File: src/rtl/waveform_pkg.sv
// Shared types and default limits for the waveform generator.
package waveform_pkg;

    typedef enum logic [1:0] {
        SQUARE   = 2'd0,
        RAMP     = 2'd1,
        TRIANGLE = 2'd2,
        ZERO     = 2'd3
    } mode_e;

    localparam int SAMPLE_MAX      = 4095;
    localparam int DEF_PERIOD      = 16;
    localparam int DEF_PERIOD_MIN  = 4;
    localparam int DEF_PERIOD_MAX  = 4096;
    localparam int DEF_PERIOD_STEP = 1;
    localparam int DEF_DEBOUNCE    = 4;

endpackage

File: src/rtl/waveform_generator_button.sv
// Debounced active-low pushbutton: one step pulse per accepted press.
module button_stepper
    import waveform_pkg::*;
#(
    parameter int DEBOUNCE_CYCLES = DEF_DEBOUNCE
) (
    input  logic clk,
    input  logic reset,
    input  logic btn_n,
    output logic step
);

    localparam int CW = $clog2(DEBOUNCE_CYCLES + 1);
    localparam logic [CW-1:0] LAST = CW'(DEBOUNCE_CYCLES - 1);

    logic [CW-1:0] cnt_q, cnt_d;
    logic          armed_q, armed_d;
    logic          step_q, step_d;

    always_comb begin
        cnt_d   = cnt_q;
        armed_d = armed_q;
        step_d  = 1'b0;
        if (btn_n) begin
            cnt_d   = '0;
            armed_d = 1'b1;
        end else if (armed_q) begin
            if (cnt_q == LAST) begin
                step_d  = 1'b1;
                armed_d = 1'b0;
                cnt_d   = '0;
            end else begin
                cnt_d = cnt_q + 1'b1;
            end
        end
    end

    always_ff @(posedge clk) begin
        if (reset) begin
            cnt_q   <= '0;
            armed_q <= 1'b1;
            step_q  <= 1'b0;
        end else begin
            cnt_q   <= cnt_d;
            armed_q <= armed_d;
            step_q  <= step_d;
        end
    end

    assign step = step_q;

endmodule

File: src/rtl/waveform_generator.sv
// Programmable-period sample source; period and shape change only at
// a period boundary so every emitted period is clean.
module waveform_generator
    import waveform_pkg::*;
#(
    parameter int SAMPLE_W        = 12,
    parameter int PERIOD_W        = 32,
    parameter int PERIOD_DEFAULT  = DEF_PERIOD,
    parameter int PERIOD_MIN      = DEF_PERIOD_MIN,
    parameter int PERIOD_MAX      = DEF_PERIOD_MAX,
    parameter int PERIOD_STEP     = DEF_PERIOD_STEP,
    parameter int DEBOUNCE_CYCLES = DEF_DEBOUNCE
) (
    input  logic                clk,
    input  logic                reset,
    input  logic                enable,
    input  logic                pushbuttoni,
    input  logic                pushbuttond,
    input  logic [1:0]          mode,
    output logic [SAMPLE_W-1:0] sample_out,
    output logic                sync,
    output logic [PERIOD_W-1:0] period_active
);

    localparam logic [PERIOD_W-1:0] P_DEF  = PERIOD_W'(PERIOD_DEFAULT);
    localparam logic [PERIOD_W-1:0] P_MIN  = PERIOD_W'(PERIOD_MIN);
    localparam logic [PERIOD_W-1:0] P_MAX  = PERIOD_W'(PERIOD_MAX);
    localparam logic [PERIOD_W-1:0] P_STEP = PERIOD_W'(PERIOD_STEP);
    localparam logic [PERIOD_W-1:0] FULL   =
        PERIOD_W'((longint'(1) << SAMPLE_W) - 1);

    logic [PERIOD_W-1:0] phase_q, phase_d;
    logic [PERIOD_W-1:0] per_q, per_d;
    logic [PERIOD_W-1:0] pend_q, pend_d;
    mode_e               mode_q, mode_d;
    logic [SAMPLE_W-1:0] smp_q, smp_d;
    logic                sync_q, sync_d;
    logic                inc, dec, last;

    button_stepper #(.DEBOUNCE_CYCLES(DEBOUNCE_CYCLES)) u_inc (
        .clk   (clk),
        .reset (reset),
        .btn_n (pushbuttoni),
        .step  (inc)
    );

    button_stepper #(.DEBOUNCE_CYCLES(DEBOUNCE_CYCLES)) u_dec (
        .clk   (clk),
        .reset (reset),
        .btn_n (pushbuttond),
        .step  (dec)
    );

    function automatic logic [SAMPLE_W-1:0] sat(
        input logic [PERIOD_W-1:0] v
    );
        return (v > FULL) ? '1 : v[SAMPLE_W-1:0];
    endfunction

    function automatic logic [SAMPLE_W-1:0] wave(
        input logic [PERIOD_W-1:0] p,
        input logic [PERIOD_W-1:0] per,
        input mode_e               m
    );
        logic [PERIOD_W-1:0] half;
        half = per >> 1;
        case (m)
            SQUARE:   return (p < half) ? '1 : '0;
            RAMP:     return sat(p);
            TRIANGLE: return (p < half) ? sat(p) : sat(per - 1'b1 - p);
            default:  return '0;
        endcase
    endfunction

    assign last = (phase_q == per_q - 1'b1);

    always_comb begin
        phase_d = phase_q;
        per_d   = per_q;
        pend_d  = pend_q;
        mode_d  = mode_q;
        smp_d   = smp_q;
        sync_d  = 1'b0;
        if (enable) begin
            smp_d   = wave(phase_q, per_q, mode_q);
            sync_d  = (phase_q == '0);
            phase_d = last ? '0 : phase_q + 1'b1;
            if (last) begin
                per_d  = pend_q;
                mode_d = mode_e'(mode);
            end
        end
        // Simultaneous up/down presses cancel out.
        if (inc && !dec) begin
            pend_d = (pend_q >= P_MAX - P_STEP) ? P_MAX : pend_q + P_STEP;
        end else if (dec && !inc) begin
            pend_d = (pend_q <= P_MIN + P_STEP) ? P_MIN : pend_q - P_STEP;
        end
    end

    always_ff @(posedge clk) begin
        if (reset) begin
            phase_q <= '0;
            per_q   <= P_DEF;
            pend_q  <= P_DEF;
            mode_q  <= SQUARE;
            smp_q   <= '0;
            sync_q  <= 1'b0;
        end else begin
            phase_q <= phase_d;
            per_q   <= per_d;
            pend_q  <= pend_d;
            mode_q  <= mode_d;
            smp_q   <= smp_d;
            sync_q  <= sync_d;
        end
    end

    assign sample_out    = smp_q;
    assign sync          = sync_q;
    assign period_active = per_q;

endmodule

File: config.mk
export PLATFORM = asap7
export DESIGN_NAME = waveform_generator
export DESIGN_NICKNAME = d
export VERILOG_FILES = /design/src/rtl/waveform_pkg.sv /design/src/rtl/waveform_generator_button.sv /design/src/rtl/waveform_generator.sv
export SDC_FILE = /design/constraint.sdc
export NUM_CORES = 1
export LEC_CHECK = 0
export BUFFER_PORTS_ARGS = -buffer_cell BUFx2_ASAP7_75t_R
export CELL_PAD_IN_SITES_DETAIL_PLACEMENT = 1
export CELL_PAD_IN_SITES_GLOBAL_PLACEMENT = 1
export CORE_AREA = 1 1 19.5 19.7
export CORNER = BC
export CTS_BUF_LIST = BUFx4_ASAP7_75t_R
export DETAILED_ROUTE_END_ITERATION = 8
export DIE_AREA = 0 0 20.5 20.7
export PLACE_DENSITY = 0.86
export SETUP_SLACK_MARGIN = 2.0
export SYNTH_ARGS = -nofsm -noshare
export SYNTH_HDL_FRONTEND = slang
export SYNTH_SLANG_ARGS = --single-unit
File: constraint.sdc
# times in ps, capacitances in fF
create_clock -name clk -period 1080 [get_ports clk]
set_input_delay 324 -clock clk [delete_from_list [all_inputs] [get_ports clk]]
set_output_delay 324 -clock clk [all_outputs]
set_load 2 [all_outputs]
==> flow_summary.json, run 1 <==
{
  "yosys.area.top_type": "DFFHQNx1",
  "wl_m3_mm": 2.220,
  "core-area_um2": 339.1,
  "cap_violations": 0,
  "period_share": 0.6559,
  "dp_hpwl_mm": 3.533,
  "synth.avg_cell_area_um2": 0.1193,
  "netlist_area_um2": 185.8,
  "ys_top_cells_by_area": "DFFHQNx1, XNOR2x2, NAND2x1, AND2x2, AND3x1",
  "syn2layout_area_growth_pct": 1.200,
  "fin_tns_setup_ps": 0,
  "syn_inst": 1557,
  "yosysMostFrequentCell": "NAND2x1",
  "crit_top_cell": "OR4x1",
  "seq_area_frac_synth": 0.1899,
  "finClkSkew_ps": 7.262,
  "finalWorstSetupSlack_ps": 371.6,
  "tightestPinTransition_ps": 229.8,
  "avgRoutedWirePerCell_um": 2.663,
  "io_pins": 52,
  "nNetsFinal": 1523,
  "path_cells": "BUFx2 > INVx1 > OR4x1 > OR3x1 > OR2x2 > OR4x1 > OR4x1 > OR4x1 > OR4x1 > OR3x1 > OR4x1 > OR3x1 > NAND2x1 > AND3x1",
  "hp-class": "flop to flop",
  "yosys_warnings": 1,
  "grt_pass1_wl_mm": 6.801,
  "grt_overflow": 0,
  "h-tree-depth": 4,
  "critPathCaptureType": "flop",
  "synthTopCellsByCount": "NAND2x1, DFFHQNx1, AND2x2",
  "rows": 68,
  "min_period_ps": 708.4,
  "vias": 14670,
  "synth_cell_types": 47,
  "finalPower_w": 0.0003106,
  "grt_pass1_vias": 13200,
  "cts_hold_buf": 0,
  "clock_path_buffers": 2,
  "clock.fmax_ghz": 1.412,
  "place_congestion": 0.5956,
  "required_ps": 1127,
  "hold_viol": 0,
  "finalSetupViolations": 0,
  "power.density_nw_per_um2": 1652,
  "die-area_um2": 424.4,
  "cts-root-buf": "BUFx4",
  "wl_m4_um": 405,
  "worstSkewPairLatency_ps": 61,
  "relSlewSlack": 0.2817,
  "arrival_ps": 755,
  "cp-start-kind": "input pin",
  "rsz0062_at_grt": "no",
  "via_per_inst": 8.814,
  "leakagePower_nw": 144.3,
  "drc_errors": 0,
  "synth-main-ff-cell": "DFFHQNx1",
  "clock-sinks": 121,
  "first_iter_violations": 460,
  "die_h_um": 20.70,
  "cts.clk_slew.worst_paths_ps": 17,
  "routed_wl_mm": 4.431,
  "dp_slack_ps": 311.4,
  "critPathKind": "input pin to flop",
  "wl_m2_mm": 1.754,
  "max_stage_delay_ps": 48,
  "grt_max_degree": 55,
  "first_pass_iters": 4,
  "cp_slowest_cell": "OR4x1",
  "port_buffers": 51,
  "highest_layer": "M5",
  "holdWs_ps": 38.14,
  "ir_drop_mv": 0.8291,
  "status": "completed",
  "ant_nets": 0,
  "die-width_um": 20.50,
  "grtUsageTotal": 0.1243,
  "yosys.area.top_type_share": 0.1899,
  "ys_seq_elements": 121,
  "cts_setup_buffers": 0,
  "synth_nets": 1565,
  "initial_core_util": 0.5480,
  "drive_gt1_frac": 0.3488,
  "crit_fanout": 15,
  "numCtsBuffers": 17,
  "cts_resized": 0,
  "async_reset_ff_frac": 0,
  "n_antenna_cell": 0,
  "cts_tree": "done",
  "slew_violations": 0
}
-- routing by layer --
metal / up-vias / global-route usage
M1: 5558 / -
M2: 8254 / 0.3070
M3: 799 / 0.2552
M4: 55 / 0.02088
M5: 0 / 0.01714
M6: 0 / 0
M7: - / 0
-- stage by stage --
stage,instances,cell area [µm²],util
after floorplan,1557,185.8,-
after global placement,1632,184.8,0.5449
after detailed placement,1632,184.8,0.5449
after CTS,1664,188.0,0.5546
after global routing,1664,188.0,0.5546
final,1664,188.0,0.5546
-- layout make-up --
class	count	area (µm²)
fill	2499	151.0
multi-input combinational	1212	136.9
sequential	121	35.28
inverter	112	4.899
tap	136	3.966
timing repair buffer	51	3.718
clock buffer	18	1.837
clock inverter	14	1.429
-- registers in the layout (all words and copies together) (netlist names) --
register       flops
mode_q             2
u_dec.cnt_q        3
period_active     32
pend_q            32
u_inc.armed_q      1
u_dec.step         1
u_dec.armed_q      1
sync               1
u_inc.cnt_q        3
phase_q           32
sample_out        12
u_inc.step         1
-- layout by cell type (no fill, tap or decap), types with 37 or more instances in the layout --
cell type	netlist	layout
AO21x1	100	100
NOR2x1	56	56
BUFx2	98	51
AND4x1	59	59
AND2x2	113	113
OAI21x1	37	37
NAND2x1	128	128
DFFHQNx1	121	121
AND3x1	106	106
OA211x2	72	72
OA21x2	53	53
OR3x1	53	53
INVx1	112	112
XNOR2x2	98	98
-- kinds of logic after synthesis --
| kind of cell | share of synthesized area |
|---|---|
| AOI/OAI and AO/OA | 0.2829 |
| xor gates and xnor gates | 0.09848 |
| adders and majority gates | 0.01805 |
| buffers and inverters | 0.07329 |
| DFF | 0.1899 |
| and+or+nand+nor | 0.3374 |
-- final timing paths --
check                                    to  slack (ps)  cells past startpoint                           from
max                phase_q[29]$_SDFFE_PP0P_         372                     14                         enable
min                   u_dec.step$_SDFF_PP0_          38                      1    u_dec.cnt_q[2]$_SDFFE_PP0P_
max reg2reg  period_active[25]$_SDFFE_PP0P_         522                     10  period_active[0]$_SDFFE_PP0P_
min reg2reg           u_dec.step$_SDFF_PP0_          38                      1    u_dec.cnt_q[2]$_SDFFE_PP0P_
-- power by group --
group          switching (W)  internal (W)   total, W  leakage [nW]
logic             0.00000842    0.00000648  0.0000150           122
clock network      0.0000755     0.0000477   0.000123          2.28
registers         0.00000240      0.000170   0.000172          19.7
total              0.0000863      0.000224   0.000311           144
-- worst max-delay path: cells and delay by family --
family | cells | cell delay, ps
and+or+nand+nor | 12 | 371
buffers and inverters | 2 | 56
No activity file was read; power rests on OpenSTA's default activity.
==> run 2: changes to the inputs <==
--- a/config.mk
+++ b/config.mk
@@ -8,12 +8,12 @@
 export BUFFER_PORTS_ARGS = -buffer_cell BUFx2_ASAP7_75t_R
 export CELL_PAD_IN_SITES_DETAIL_PLACEMENT = 1
 export CELL_PAD_IN_SITES_GLOBAL_PLACEMENT = 1
-export CORE_AREA = 1 1 19.5 19.7
+export CORE_AREA = 1 1 20.2 20.4
 export CORNER = BC
 export CTS_BUF_LIST = BUFx4_ASAP7_75t_R
 export DETAILED_ROUTE_END_ITERATION = 8
-export DIE_AREA = 0 0 20.5 20.7
-export PLACE_DENSITY = 0.86
+export DIE_AREA = 0 0 21.2 21.4
+export PLACE_DENSITY = 0.81
 export SETUP_SLACK_MARGIN = 2.0
 export SYNTH_ARGS = -nofsm -noshare
 export SYNTH_HDL_FRONTEND = slang
==> constraint.sdc (replaced) <==
# times in ps, capacitances in fF
create_clock -name clk -period 695 [get_ports clk]
set_input_delay 208.5 -clock clk [delete_from_list [all_inputs] [get_ports clk]]
set_output_delay 208.5 -clock clk [all_outputs]
set_load 2 [all_outputs]
==> run 2 against run 1 <==
- register-to-register slack lost 380 ps
- final cell count grew 0.54%
- critical endpoint is now phase_q[13]$_SDFFE_PP0P_
- first-iteration DRC count shrank 30%
- largest power group unchanged
- total power grew 50%
- die area grew 6.9%
- count of clock-buffer cells in the layout grew 1
- utilization shrank 4.3 points
- largest cell class unchanged
- critical path depth shrank 4
- global-route usage shrank 0.80 points
==> flow_summary.json, run 2 (synthesized netlist as in run 1, its figures left out) <==
{
  "drc_errors": 0,
  "critPathCaptureType": "flop",
  "fin_tns_setup_ps": 0,
  "clkPwrFrac": 0.373,
  "avgRoutedWirePerCell_um": 2.641,
  "cts.clk_slew.worst_paths_ps": 17,
  "die_h_um": 21.40,
  "worstSkewPairLatency_ps": 59,
  "grt_pass1_wl_mm": 6.858,
  "numCtsBuffers": 17,
  "reg2regPathDepth": 10,
  "cts-root-buf": "BUFx4",
  "arrival_ps": 608,
  "finalPower_w": 0.0004658,
  "leakagePower_nw": 144.5,
  "place_congestion": 0.5870,
  "required_ps": 751,
  "n_antenna_cell": 0,
  "vias": 14530,
  "power.density_nw_per_um2": 2476,
  "final_common_cell": "NAND2x1",
  "rsz0062_at_grt": "no",
  "clock-sinks": 121,
  "grt_max_degree": 31,
  "final_util": 0.5118,
  "placed_area_um2": 185.4,
  "drive_gt1_frac": 0.3501,
  "critPathKind": "flop to flop",
  "relSlewSlack": 0.5608,
  "cap_violations": 0,
  "finClkSkew_ps": 6.055,
  "sw_frac_of_total": 0.2559,
  "reg2reg_from": "period_active[0]$_SDFFE_PP0P_",
  "io_pins": 52,
  "cts_hold_buf": 0,
  "rows": 71,
  "h-tree-depth": 4,
  "path_buf_inv": 0,
  "slew_violations": 0,
  "holdWs_ps": 41.46,
  "first_iter_violations": 320,
  "port_buffers": 51,
  "hp-class": "flop to flop",
  "cts_resized": 0,
  "cp-start-kind": "flop",
  "grtUsageTotal": 0.1163,
  "ant_nets": 0,
  "p_int_w": 0.0003464,
  "p_comb_frac": 0.051,
  "worstSetupStartpoint": "period_active[0]$_SDFFE_PP0P_",
  "clock.fmax_ghz": 1.810,
  "fin_area_um2": 188.1,
  "initial_core_util": 0.5056,
  "status": "completed",
  "tightestPinTransition_ps": 140.6,
  "syn2layout_area_growth_pct": 1.224,
  "nFillCells": 2575,
  "die-width_um": 21.20,
  "crit_end": "phase_q[13]$_SDFFE_PP0P_",
  "p_seq_frac": 0.576,
  "cts_setup_buffers": 0,
  "path_cells": "AND5x2 > AND4x2 > AOI211x1 > OR4x1 > NOR2x1 > AND3x1 > AND4x1 > NAND2x1 > AND2x2 > OA211x2",
  "p_sw_w": 0.0001192,
  "die-area_um2": 453.7,
  "crit_cells": 10,
  "first_pass_iters": 4,
  "min_period_ps": 552.4,
  "hold_viol": 0,
  "clock_path_buffers": 2,
  "routed_wl_mm": 4.418,
  "cts_tree": "done",
  "regToRegEndpoint": "phase_q[13]$_SDFFE_PP0P_",
  "period_share": 0.7949,
  "grt_overflow": 0,
  "nNetsFinal": 1528,
  "crit_fanout": 30,
  "register_area_um2": 35.28,
  "dp_hpwl_mm": 3.556,
  "finalSetupViolations": 0,
  "final_cell_mix": "NAND2x1, DFFHQNx1, AND2x2",
  "regToRegSetupSlack_ps": 143,
  "core-area_um2": 367.5,
  "multi_input_area_um2": 136.9,
  "path_delay_family": "simple AND/OR/NAND/NOR gates",
  "via_per_inst": 8.683,
  "ir_drop_mv": 1.184,
  "max_stage_delay_ps": 74,
  "grt_pass1_vias": 13210,
  "cp_slowest_cell": "AND5x2"
}
==> run 2: metrics by stage <==
step / instances / setup slack [ps]
global placement: 1643 / 94.14
floorplan: 1557 / 123.8
global route: 1673 / 132.1
finish: 1673 / 142.6
CTS: 1673 / 154.3
detailed placement: 1643 / 87.59
==> run 2: final cells by class <==
class,instances,area share
flip-flops and latches,121,0.1876
well taps,142,0.02202
inverters,112,0.02605
multi-input cells,1212,0.7279
clock inverters,11,0.004031
repair buffers,56,0.02209
clock buffers,19,0.01031
==> run 2: per-layer routing <==
metal,track usage,share of wire,wire [µm]
M7,0,0,0
M6,0,0,0
M2,0.2835,0.41,1825
M4,0.01709,0.078,345
M3,0.2409,0.50,2187
M5,0.01886,0.014,60
==> run 2: power groups by stage <==
stage               registers (W)  clock network, W   logic, W
floorplan                0.000276                 0  0.0000206
global placement         0.000278                 0  0.0000235
detailed placement       0.000278                 0  0.0000238
CTS                      0.000268          0.000176  0.0000238
global route             0.000268          0.000184  0.0000248
finish                   0.000268          0.000174  0.0000236
==> run 2: worst min path at each step <==
stage / to / start / depth (start not counted) / slack [ps]
2_1_floorplan: u_dec.step$_SDFF_PP0_ / u_dec.cnt_q[2]$_SDFFE_PP0P_ / 1 / 38
3_3_place_gp: u_dec.step$_SDFF_PP0_ / u_dec.cnt_q[2]$_SDFFE_PP0P_ / 1 / 40
3_5_place_dp: u_inc.step$_SDFF_PP0_ / u_inc.cnt_q[2]$_SDFFE_PP0P_ / 1 / 40
4_1_cts: u_inc.step$_SDFF_PP0_ / u_inc.cnt_q[2]$_SDFFE_PP0P_ / 1 / 42
5_1_grt: sample_out[1]$_SDFFE_PP0P_ / sample_out[1]$_SDFFE_PP0P_ / 1 / 43
6_report: sample_out[7]$_SDFFE_PP0P_ / sample_out[7]$_SDFFE_PP0P_ / 1 / 41
==> run 3: changes to the inputs <==
--- a/config.mk
+++ b/config.mk
@@ -8,12 +8,12 @@
 export BUFFER_PORTS_ARGS = -buffer_cell BUFx2_ASAP7_75t_R
 export CELL_PAD_IN_SITES_DETAIL_PLACEMENT = 1
 export CELL_PAD_IN_SITES_GLOBAL_PLACEMENT = 1
-export CORE_AREA = 1 1 20.2 20.4
+export CORE_AREA = 1 1 21.2 21.4
 export CORNER = BC
 export CTS_BUF_LIST = BUFx4_ASAP7_75t_R
 export DETAILED_ROUTE_END_ITERATION = 8
-export DIE_AREA = 0 0 21.2 21.4
-export PLACE_DENSITY = 0.81
+export DIE_AREA = 0 0 22.2 22.4
+export PLACE_DENSITY = 0.77
 export SETUP_SLACK_MARGIN = 2.0
 export SYNTH_ARGS = -nofsm -noshare
 export SYNTH_HDL_FRONTEND = slang
==> constraint.sdc (replaced) <==
# times in ps, capacitances in fF
create_clock -name clk -period 470 [get_ports clk]
set_input_delay 141 -clock clk [delete_from_list [all_inputs] [get_ports clk]]
set_output_delay 141 -clock clk [all_outputs]
set_load 2 [all_outputs]
==> run 3 against run 2 <==
- maximum frequency rose by 22%
- via count rose by 1.2%
- final cell count rose by 3.5%
- non-clock buffer count rose by 51
- largest cell class unchanged
==> flow_summary.json, run 3 (synthesized netlist as in run 1, its figures left out) <==
{
  "status": "completed",
  "grt_overflow": 0,
  "grt_pass1_wl_mm": 7.167,
  "power.density_nw_per_um2": 3589,
  "io_pins": 52,
  "worstSkewPairLatency_ps": 60,
  "clock.fmax_ghz": 2.202,
  "grtUsageTotal": 0.1122,
  "cts_tree": "done",
  "die_h_um": 22.40,
  "placed_area_um2": 190.4,
  "port_buffers": 51,
  "period_share": 0.9660,
  "highest_layer": "M5",
  "final_cell_mix": "NAND2x1, DFFHQNx1, AND2x2",
  "wl_m4_um": 334,
  "clock-sinks": 121,
  "cts_setup_buffers": 0,
  "critPathCaptureType": "flop",
  "cts_resized": 0,
  "initial_core_util": 0.4556,
  "fin_tns_setup_ps": 0,
  "cts.clk_slew.worst_paths_ps": 16,
  "cts_hold_buf": 0,
  "die-width_um": 22.20,
  "n_antenna_cell": 0,
  "nNetsFinal": 1579,
  "required_ps": 527,
  "place_congestion": 0.5885,
  "holdWs_ps": 40.79,
  "crit_fanout": 15,
  "wl_m3_mm": 2.326,
  "grt_max_degree": 30,
  "ir_drop_mv": 1.435,
  "via_per_inst": 8.486,
  "vias": 14700,
  "cap_violations": 0,
  "relSlewSlack": 0.5374,
  "finalSetupViolations": 0,
  "min_period_ps": 454.0,
  "critPathKind": "flop to flop",
  "arrival_ps": 511,
  "nFillCells": 2766,
  "leakagePower_nw": 152.2,
  "fin_area_um2": 193.2,
  "cts-root-buf": "BUFx4",
  "wl_m2_mm": 1.894,
  "h-tree-depth": 4,
  "rsz0062_at_grt": "no",
  "first_pass_iters": 4,
  "hold_viol": 0,
  "cp-start-kind": "flop",
  "slew_violations": 0,
  "finalNonFillerCells": 1732,
  "hp-class": "flop to flop",
  "drive_gt1_frac": 0.3723,
  "drc_errors": 0,
  "syn2layout_area_growth_pct": 3.955,
  "finClkSkew_ps": 6.062,
  "avgRoutedWirePerCell_um": 2.682,
  "numCtsBuffers": 17,
  "dp_hpwl_mm": 3.813,
  "ant_nets": 0,
  "core-area_um2": 407.9,
  "finalPower_w": 0.0006932,
  "routed_wl_mm": 4.645,
  "tightestPinTransition_ps": 148.0,
  "final_common_cell": "NAND2x1",
  "die-area_um2": 497.3,
  "clock_path_buffers": 2,
  "rows": 75,
  "grt_pass1_vias": 13480,
  "first_iter_violations": 369,
  "dpl.cell_count": 1702
}
[run 3: worst max-delay path: stages, from the launching register on]
cell,delay (ps)
DFFHQNx1,45
BUFx3,20
AND4x1,36
BUFx3,33
INVx1,13
AO22x1,23
OA211x2,25
AO22x1,30
AO32x1,32
OA211x2,29
NOR2x1,19
XNOR2x2,28
OR5x1,26
OR4x1,35
OR5x1,36
AO31x2,15
[run 3: worst paths after layout]
kind                                  from  depth (start not counted)  slack [ps]                    endpoint
max          period_active[1]$_SDFFE_PP0P_                         15          16  sample_out[0]$_SDFFE_PP0P_
min            u_inc.cnt_q[2]$_SDFFE_PP0P_                          1          41       u_inc.step$_SDFF_PP0_
max reg2reg  period_active[1]$_SDFFE_PP0P_                         15          16  sample_out[0]$_SDFFE_PP0P_
min reg2reg    u_inc.cnt_q[2]$_SDFFE_PP0P_                          1          41       u_inc.step$_SDFF_PP0_
[run 3: stage by stage]
step	utilization	setup slack, ps
after CTS	0.4736	17.94
after detailed placement	0.4669	-40.98
after global placement	0.4669	-36.29
final	0.4736	15.96
after floorplan	-	-11.26
after global routing	0.4736	3.619
[run 3: routing by layer]
metal,GRT usage,vias to the layer above
M5,0.02036,0
M7,0,-
M2,0.2735,8257
M3,0.2314,683
M4,0.01752,88
M6,0,0
M1,-,5670
[run 3: power by group]
part | internal, W | switching (W)
logic | 0.0000167 | 0.0000216
registers | 0.000391 | 0.00000455
clock network | 0.000109 | 0.000149
total | 0.000517 | 0.000176
[run 3: cell type report]
class	instances	area [µm²]	area share
clock buffer	20	2.041	0.01057
clock inverter	10	0.6853	0.003548
inverter	112	5.001	0.02589
multi-input combinational	1212	136.9	0.7089
sequential	121	35.28	0.1827
tap	150	4.374	0.02264
timing repair buffer	107	8.850	0.04582
